### config.mk
export PLATFORM = ihp-sg13g2
export DESIGN_NAME = spi_master
export DESIGN_NICKNAME = d
export VERILOG_FILES = /design/src/rtl/spi_master_pkg.sv /design/src/rtl/spi_master_sclk_divider.sv /design/src/rtl/spi_master.sv
export SDC_FILE = /design/constraint.sdc
export NUM_CORES = 1
export LEC_CHECK = 0
export BUFFER_PORTS_ARGS = -buffer_cell sg13g2_buf_2
export CORE_MARGIN = 17
export CORE_UTILIZATION = 40
export DETAILED_ROUTE_END_ITERATION = 7
export SLEW_MARGIN = 0
export SYNTH_ARGS = -nofsm -noshare
export SYNTH_HDL_FRONTEND = slang
export SYNTH_SLANG_ARGS = --single-unit
### constraint.sdc
create_clock -name clk -period 2.4 [get_ports clk]
set_input_delay 0.72 -clock clk [delete_from_list [all_inputs] [get_ports clk]]
set_output_delay 0.72 -clock clk [all_outputs]
set_load 0.03 [all_outputs]
### src/rtl/spi_master_pkg.sv
// spi_master_pkg: shared frame constants and FSM encoding for the SPI master
package spi_master_pkg;
    localparam logic RW_READ  = 1'b1;
    localparam logic RW_WRITE = 1'b0;
    localparam int FRAME_LEN = 16;
    localparam logic [3:0] LAST_BIT = 4'(FRAME_LEN - 1);
    typedef enum logic [2:0] {IDLE, LEAD, HIGH, LOW, GAP} state_t;
endpackage

### src/rtl/spi_master_sclk_divider.sv
// sclk_divider: loadable down-counter flagging the last cycle of each sclk phase
module sclk_divider #(
    parameter int CLK_DIV = 8
) (
    input  logic clk,
    input  logic reset,
    input  logic load,
    output logic phase_end
);
    localparam logic [7:0] RELOAD = 8'(CLK_DIV - 1);
    logic [7:0] cnt_q, cnt_d;
    // reload on request, otherwise count down and park at zero
    always_comb cnt_d = load ? RELOAD : (cnt_q != 8'd0 ? cnt_q - 8'd1 : cnt_q);
    // divider register
    always_ff @(posedge clk or posedge reset) begin
        if (reset) cnt_q <= 8'd0;
        else       cnt_q <= cnt_d;
    end
    assign phase_end = (cnt_q == 8'd0);
endmodule

### src/rtl/spi_master.sv
// spi_master: mode-0 SPI master sending {addr, rw, wdata} and returning the read byte
module spi_master
    import spi_master_pkg::*;
#(
    parameter int CLK_DIV = 8
) (
    input  logic       clk,
    input  logic       reset,
    input  logic       start,
    input  logic       rw,
    input  logic [6:0] addr,
    input  logic [7:0] wdata,
    output logic       busy,
    output logic       done,
    output logic [7:0] rdata,
    output logic       sclk,
    output logic       cs,
    output logic       mosi,
    input  logic       miso
);
    state_t      state_q, state_d;
    logic [15:0] tx_q, tx_d, rx_q, rx_d;
    logic [3:0]  bit_q, bit_d;
    logic [7:0]  rdata_q, rdata_d;
    logic        gap_half_q, gap_half_d, rw_q, rw_d;
    logic        sclk_q, sclk_d, cs_q, cs_d, mosi_q, mosi_d;
    logic        busy_q, busy_d, done_q, done_d;
    logic        load, phase_end;

    sclk_divider #(.CLK_DIV(CLK_DIV)) u_div (
        .clk       (clk),
        .reset     (reset),
        .load      (load),
        .phase_end (phase_end)
    );

    // next-state and registered-output logic; every phase change reloads the divider
    always_comb begin
        state_d    = state_q;
        tx_d       = tx_q;
        rx_d       = rx_q;
        bit_d      = bit_q;
        rdata_d    = rdata_q;
        gap_half_d = gap_half_q;
        rw_d       = rw_q;
        sclk_d     = sclk_q;
        cs_d       = cs_q;
        mosi_d     = mosi_q;
        busy_d     = busy_q;
        done_d     = 1'b0;
        load       = 1'b0;
        case (state_q)
            IDLE: if (start) begin
                state_d = LEAD;
                tx_d    = {addr, rw, (rw == RW_WRITE) ? wdata : 8'h00};
                rw_d    = rw;
                cs_d    = 1'b0;
                mosi_d  = addr[6];
                busy_d  = 1'b1;
                load    = 1'b1;
            end
            LEAD: if (phase_end) begin
                state_d = HIGH;
                sclk_d  = 1'b1;
                load    = 1'b1;
            end
            HIGH: if (phase_end) begin
                state_d = LOW;
                rx_d    = {rx_q[14:0], miso};
                tx_d    = {tx_q[14:0], 1'b0};
                mosi_d  = tx_q[14];
                sclk_d  = 1'b0;
                load    = 1'b1;
            end
            LOW: if (phase_end) begin
                load = 1'b1;
                if (bit_q == LAST_BIT) begin
                    state_d    = GAP;
                    bit_d      = 4'd0;
                    cs_d       = 1'b1;
                    mosi_d     = 1'b0;
                    done_d     = 1'b1;
                    gap_half_d = 1'b0;
                    rdata_d    = (rw_q == RW_READ) ? rx_q[7:0] : rdata_q;
                end else begin
                    state_d = HIGH;
                    bit_d   = bit_q + 4'd1;
                    sclk_d  = 1'b1;
                end
            end
            GAP: if (phase_end) begin
                load       = 1'b1;
                gap_half_d = 1'b1;
                state_d    = gap_half_q ? IDLE : GAP;
                busy_d     = ~gap_half_q;
            end
            default: state_d = IDLE;
        endcase
    end

    // state and output registers; reset forces the link idle immediately
    always_ff @(posedge clk or posedge reset) begin
        if (reset) begin
            state_q    <= IDLE;
            tx_q       <= 16'h0000;
            rx_q       <= 16'h0000;
            bit_q      <= 4'd0;
            rdata_q    <= 8'h00;
            gap_half_q <= 1'b0;
            rw_q       <= 1'b0;
            sclk_q     <= 1'b0;
            cs_q       <= 1'b1;
            mosi_q     <= 1'b0;
            busy_q     <= 1'b0;
            done_q     <= 1'b0;
        end else begin
            state_q    <= state_d;
            tx_q       <= tx_d;
            rx_q       <= rx_d;
            bit_q      <= bit_d;
            rdata_q    <= rdata_d;
            gap_half_q <= gap_half_d;
            rw_q       <= rw_d;
            sclk_q     <= sclk_d;
            cs_q       <= cs_d;
            mosi_q     <= mosi_d;
            busy_q     <= busy_d;
            done_q     <= done_d;
        end
    end

    assign busy  = busy_q;
    assign done  = done_q;
    assign rdata = rdata_q;
    assign sclk  = sclk_q;
    assign cs    = cs_q;
    assign mosi  = mosi_q;
endmodule
Word level (Yosys, flattened, before mapping)
Cells that the tools add are included.
{"block": "totals", "ff_bits": 53, "out_inout_bits": 13, "latch_bits": 0, "mem_count": 0, "ram_bits": 0, "mem_bits_ro": 0, "word_cells": 89}
{"block": "classes", "n_bitwise": 1, "n_eq_ne": 12, "div": 0, "shift": 0, "mul": 0, "magnitude_cmp": 0, "mux": 39, "reduce_logical": 22, "add_sub_neg": 2}
{"operator": "$mux W15", "n": 2}
{"operator": "$pmux W15 S2", "n": 1}
{"operator": "$mux W8", "n": 3}
{"operator": "$mux W3", "n": 7}
{"operator": "$mux W1", "n": 18}
{"operator": "$pmux W3 S5", "n": 1}
{"operator": "$reduce_and A5 Y1", "n": 3}
{"operator": "$ne A2 B2 Y1 const B", "n": 7}
{"operator": "$reduce_and A4 Y1", "n": 3}
{"operator": "$reduce_bool A2 Y1", "n": 5}
{"operator": "$logic_not A8 Y1", "n": 1}
{"operator": "$pmux W1 S2", "n": 4}
{"operator": "$reduce_bool A8 Y1", "n": 1}
{"operator": "$sub A8 B1 Y8 const B", "n": 1}
{"operator": "$eq A3 B2 Y1 const B", "n": 2}
{"operator": "$pmux W1 S3", "n": 2}
{"operator": "$reduce_and A2 Y1", "n": 3}
{"operator": "$reduce_and A3 Y1", "n": 2}
{"operator": "$reduce_bool A3 Y1", "n": 2}
{"operator": "$add A4 B1 Y4 const B", "n": 1}
{"operator": "$eq A4 B4 Y1 const B", "n": 1}
{"operator": "$mux W4", "n": 1}
{"operator": "$reduce_or A4 Y1", "n": 1}
{"operator": "$eq A3 B1 Y1 const B", "n": 1}
{"operator": "other kinds (3)", "n": 3}

Logic depth before layout (Yosys ltp)
Gate-level depths: netlist of the first run.
{"block": "logic_depth", "word_depth": 4, "ltp_mapped": 7, "ltp_nobuf": 4}

Cells and area by module
From an unflattened synthesis of the first run, not the netlist that was laid out.
{"block": "unflattened", "cells_unflattened": 204, "hier_area_um2": 4534.2}
{"module": "spi_master", "n_inst": 1, "seq_area_each_um2": 2204.5, "cells_per_inst": 162, "area_each_um2": 3784.8}
{"module": "sclk_divider", "n_inst": 1, "seq_area_each_um2": 391.9, "cells_per_inst": 42, "area_each_um2": 749.3}

Worst setup path before layout of the first run
OpenSTA, ideal clock, no wires.
{"block": "synth_path", "path_type": "in2reg", "startpoint": "in start", "endpoint": "reg tx_q[0]", "n_path_buf": 1, "path_slack_ps": 982, "path_stages": 5, "required_ps": 2278, "setup_ps": 122, "arrival_ps": 1296, "cell_sequence": "nor2b_1 -> nand2_1 -> nand2_2 -> buf_8 -> mux2_1"}
{"block": "synth_between", "elab_chain_cells": 2}
{"item": "start: declaration", "line_no": "spi_master.sv:9", "rtl": "input logic start,"}
{"item": "$ne A2 B2 Y1 (no line)"}
{"item": "$reduce_and A3 Y1 (no line)"}
{"item": "end signal: assignment", "line_no": "spi_master.sv:118", "rtl": "tx_q <= tx_d;"}
{"item": "end: declaration", "line_no": "spi_master.sv:22", "rtl": "logic [15:0] tx_q, tx_d, rx_q, rx_d;"}
Every way passes these cells.
A chain may end at the register's enable or synchronous reset.

Worst setup path in the final report of the first run
{"block": "layout_path", "startpoint": "in start", "endpoint": "reg tx_q[6]"}
Same word-level chain as after synthesis.

==> flow_summary.ini, run 1 <==
[logic_synthesis]
syn-num-nets = 229
yosysTopAreaCell = dfrbpq_1
syn_inst = 209
yosysTopAreaCellShare = 0.571
synth_most_common_cell = dfrbpq_1
synth_common_cells = dfrbpq_1, mux2_1, nand2_1
syn_area_mm2 = 0.00455
ys_types = 30
synth_area_leaders = dfrbpq_1, mux2_1, nand2_1
yosys_warnings = 1
syn_avg_cell_area_um2 = 21.8
synth-compound-area-share = 0.0558
yosys.area_share.simple = 0.125
ys_ff_latch = 53
ys_seq_area_frac = 0.571
synth_comb_area_leader = multiplexers
post_synth_xor_area_fraction = 0.0160
synth_flop_cell = dfrbpq_1
synth.mux.area_fraction = 0.192

[critical_path]
crit_required_ns = 2.51
arrival_ns = 1.66
cp-start-kind = input pin
path_max_fanout = 8
critical-path-top-delay-family = simple AND/OR/NAND/NOR gates
max_stage_delay_ns = 0.24
cp_num_buf_inv = 2
cpMaxStageDelayCell = buf_1
r2r_slack_ns = 0.86
cp_cell_sequence = buf_2 -> nor2b_1 -> nand2_1 -> nand2_2 -> buf_1 -> mux2_1
worst-r2r-cell-count = 6
crit_type = input pin to register
crit_path_end_kind = register
regToRegEndpoint = tx_q[6]
r2r_start = u_div.cnt_q[3]

[sta]
period_share = 0.643
timing.final.crit_period_ns = 1.54
fmax_mhz = 648
maxSlewViolCount = 0
grt_setup_unrepaired = false
finalSetupViolCount = 0
final-hold-violation-count = 0
tns_ns = 0
fin_skew_ns = 0.00409
hold_slack_ns = 0.283
worst_pin_slew_ns = 0.332
drv_fanout = 0
slew_headroom = 0.868

[global_route]
overflow = 0
grt_pass1_wl_um = 10400
grt_max_degree = 9
grt_pass1_vias = 1816
antenna_found_initial = 0
grt_usage = 0.0463

[final_layout]
drive_above_1_share = 0.170
layout.nets = 278
num_antenna_cells = 0
area_growth_syn_to_layout_pct = 9.26

[cts]
htreeDepth = 3
clk_pin_slew_ns = 0.05
cts_tree = built
cts_buffers = 9
cts_resized = 0
cts_setup_buffers = 0
cts_num_sinks = 53
hold_buffers = 0
clockBufferDepth = 2
insertion_delay_ns = 0.23
cts.root.buffer_cell = buf_4

[pwr]
worst_ir_drop_vdd_uv = 8020
total_power_uw = 2570
cellLeakagePower_uw = 0.391
p_per_area_mw_per_mm2 = 517

[die]
die_x_um = 141
dieHeight_um = 141
start_util = 0.420
io_pins = 33
die_area_mm2 = 0.0198
coreArea_mm2 = 0.0108
nWellTaps = 0
rows = 27

[route]
routedWlPerCell_um = 24.0
drt_iter0_drc = 64
num_vias = 1573
dr.pass1.iters = 4
drcViolationCount = 0
vias_per_cell = 6.07
ant_nets = 0
routed_wirelength_um = 6220

[place]
io_buffers = 32
dp.final_hpwl_um = 4760
place.gp.congestion = 0.502

[min_path]
hp-class = register to register
hold_depth = 1
whs_endpoint = bit_q[3]
min-delay-start = bit_q[3]

[job]
cap_violations = 0

[run_status]
status = completed
## power by group
group	total [µW]	switching [µW]	internal (µW)
sequential	1640	107	1530
combinational	617	256	361
clock	316	173	142
## cell type report
| type | instances | area [µm²] |
|---|---|---|
| repair buffers | 48 | 406 |
| flip-flops and latches | 53 | 2600 |
| fillers | 630 | 5860 |
| clock inverters | 3 | 16.3 |
| multi-input cells | 136 | 1760 |
| clock buffers | 9 | 131 |
| inverters | 10 | 54.4 |
## per-layer routing
metal   vias up  wire length [µm]  global-route usage
Metal1      874                 -                   -
Metal2      690              3200               0.105
Metal3        9              2990              0.0821
Metal4        0                37                   0
Metal5        -                 0                   0
## sequential cells by signal (all words and copies together) (netlist names), 3 cells and up
register and count:
tx_q 15, u_div.cnt_q 8, rdata 8, bit_q 4, state_q 3, rx_q 8
## worst max path at each step
| stage | from | end | slack (ns) | cells past startpoint |
|---|---|---|---|---|
| global placement | start | tx_q[5] | 0.64 | 6 |
| CTS | u_div.cnt_q[3] | tx_q[3] | 0.84 | 6 |
| detailed placement | start | tx_q[3] | 0.61 | 6 |
| finish | start | tx_q[6] | 0.86 | 6 |
| global route | u_div.cnt_q[1] | tx_q[6] | 0.69 | 5 |
| floorplan | reset | bit_q[0] | 0.54 | 1 |
## cell usage in the layout, fill, tap and decap left out, types with 2 or more instances in the layout
cell type,count
nand4_1,3
or3_1,2
nand3b_1,4
buf_4,9
or2_1,2
mux2_1,48
a22oi_1,3
nand3_1,3
o21ai_1,11
nand2b_1,2
xnor2_1,4
nor2b_1,10
buf_1,16
a21o_1,2
and4_1,3
nor4_2,2
nor3_1,5
nor2_1,3
buf_2,32
inv_1,13
a21oi_1,9
nand2_1,14
dfrbpq_1,53
## stage by stage
stage / worst slack, ns / cells / cell area (µm²) / utilization
after floorplan: 0.544 / 209 / 4550 / -
after global placement: 0.641 / 247 / 4820 / 0.445
after detailed placement: 0.607 / 247 / 4820 / 0.445
after CTS: 0.835 / 259 / 4970 / 0.459
after global routing: 0.694 / 259 / 4970 / 0.459
final: 0.857 / 259 / 4970 / 0.459
## cells by family (layout without fill, tap and decap cells)
kind of cell	Yosys count	after routing
XOR/XNOR	5	5
flip-flops	53	53
AND/OR/NAND/NOR	57	57
multiplexers	48	48
AO/OA/AOI/OAI	26	26
buffers and inverters	20	70
No activity file was read; power rests on OpenSTA's default activity.
==> inputs of run 2 (changes only) <==
Clock period 2.4 ns to 1.6 ns, I/O delays scaled along.
==> run 2 against run 1 <==
  * Sequential cell count unchanged
  * Combinational power up 53%
  * Global-route usage up 0.13 points
  * Worst hold slack better by 0.0052 ns
  * Routed wire length up 2.2%
  * First-iteration DRC count up 3.1%
  * Total power up 52%
  * Clock power up 51%
  * Count of clock-buffer cells in the layout unchanged
  * Register-to-register slack worse by 0.59 ns
  * Highest routed layer unchanged
==> flow_summary.ini, run 2 (synthesis gave the netlist of run 1 again) <==
[cts]
cts_buffers = 9
cts_resized = 0
hold_buffers = 0
cts_num_sinks = 53
clk_pin_slew_ns = 0.05
cts_tree = built
htreeDepth = 3
cts_setup_buffers = 0
clockBufferDepth = 2
insertion_delay_ns = 0.23
cts.root.buffer_cell = buf_4

[die]
io_pins = 33
coreArea_mm2 = 0.0108
die_area_mm2 = 0.0198
rows = 27
dieHeight_um = 141
nWellTaps = 0
start_util = 0.420
die_x_um = 141

[critical_path]
crit_path_end_kind = register
cp-start-kind = register
path_max_fanout = 8
worst-r2r-cell-count = 4
crit_required_ns = 1.71
crit_type = register to register
arrival_ns = 1.45

[global_route]
grt_max_degree = 9
grt_usage = 0.0476
antenna_found_initial = 0
grt_pass1_wl_um = 10600
grt_pass1_vias = 1792
overflow = 0

[final_layout]
drive_above_1_share = 0.179
final_common_cell = dfrbpq_1
largest_register_ffs = 15
layout_common_cells = dfrbpq_1, mux2_1, buf_2
multiInputGateArea_mm2 = 0.00176
seq_area_mm2 = 0.00260
area_growth_syn_to_layout_pct = 10.5
nFillCells = 620
num_antenna_cells = 0
largest_register = tx_q
layout.nets = 282

[route]
drt_iter0_drc = 66
highest_layer = Metal4
vias_per_cell = 6.00
num_vias = 1578
wl_metal2_um = 3240
routed_wirelength_um = 6360
metal3WireLength_um = 3110
drcViolationCount = 0
dr.pass1.iters = 4
dr_wl_metal4_um = 1
routedWlPerCell_um = 24.2
ant_nets = 0

[sta]
worst_pin_slew_ns = 0.339
fmax_mhz = 750
timing.final.crit_period_ns = 1.33
finalSetupViolCount = 0
grt_setup_unrepaired = false
maxSlewViolCount = 0
fin_skew_ns = 0.00403
slew_headroom = 0.865
tns_ns = 0
drv_fanout = 0
final-hold-violation-count = 0
period_share = 0.833

[pwr]
total_power_uw = 3900
cellLeakagePower_uw = 0.392
p_per_area_mw_per_mm2 = 776
worst_ir_drop_vdd_uv = 4110

[place]
place.gp.congestion = 0.492
io_buffers = 32
dp.final_hpwl_um = 4930

[job]
cap_violations = 0

[run_status]
status = completed

[min_path]
hold_depth = 1
hp-class = register to register
-- run 2: cell count changes in the layout (fill, tap and decap cells not counted) --
| cell | before | now |
|---|---|---|
| inv_1 | 13 | 12 |
| inv_2 | 0 | 1 |
| buf_4 | 9 | 10 |
| buf_1 | 16 | 18 |
| buf_8 | 0 | 1 |
-- run 2: final cells by class --
cell class | instances | share of cell area
clock buffers | 9 | 0.0260
inverters | 10 | 0.0112
flip-flops and latches | 53 | 0.517
multi-input cells | 136 | 0.351
repair buffers | 52 | 0.0914
clock inverters | 3 | 0.00325
-- run 2: worst paths after layout --
check                               start  endpoint  slack (ns)
max                        u_div.cnt_q[3]  rdata[2]        0.27
min                              bit_q[3]  bit_q[3]        0.29
max reg2reg                u_div.cnt_q[3]  rdata[2]        0.27
min reg2reg                      bit_q[3]  bit_q[3]        0.29
max in group asynchronous           reset  bit_q[2]        0.73
min in group asynchronous           reset  rdata[6]        0.46
-- run 2: power breakdown --
| group | switching [µW] | internal (µW) | total [µW] |
|---|---|---|---|
| combinational | 381 | 564 | 945 |
| clock | 263 | 213 | 476 |
| sequential | 177 | 2300 | 2470 |
-- run 2: worst max-delay path: stages (launching register included) --
cell and delay, ns:
dfrbpq_1 0.23, nor4_2 0.21, and4_1 0.28, and3_1 0.30, mux2_1 0.21
-- run 2: routing by layer --
layer	track usage	vias up
Metal1	-	891
Metal2	0.107	685
Metal3	0.0853	2
Metal4	0	0
Metal5	0	-
-- run 2: per-stage QoR --
step,cell area (µm²),hold WS [ns],worst slack [ns],utilization,cells
3_5_place_dp,4880,0.279,0.194,0.450,251
6_report,5020,0.288,0.267,0.464,263
4_1_cts,5020,0.294,0.258,0.464,263
3_3_place_gp,4880,0.273,0.223,0.450,251
2_1_floorplan,4550,0.259,0.318,-,209
5_1_grt,5020,0.309,0.138,0.464,263
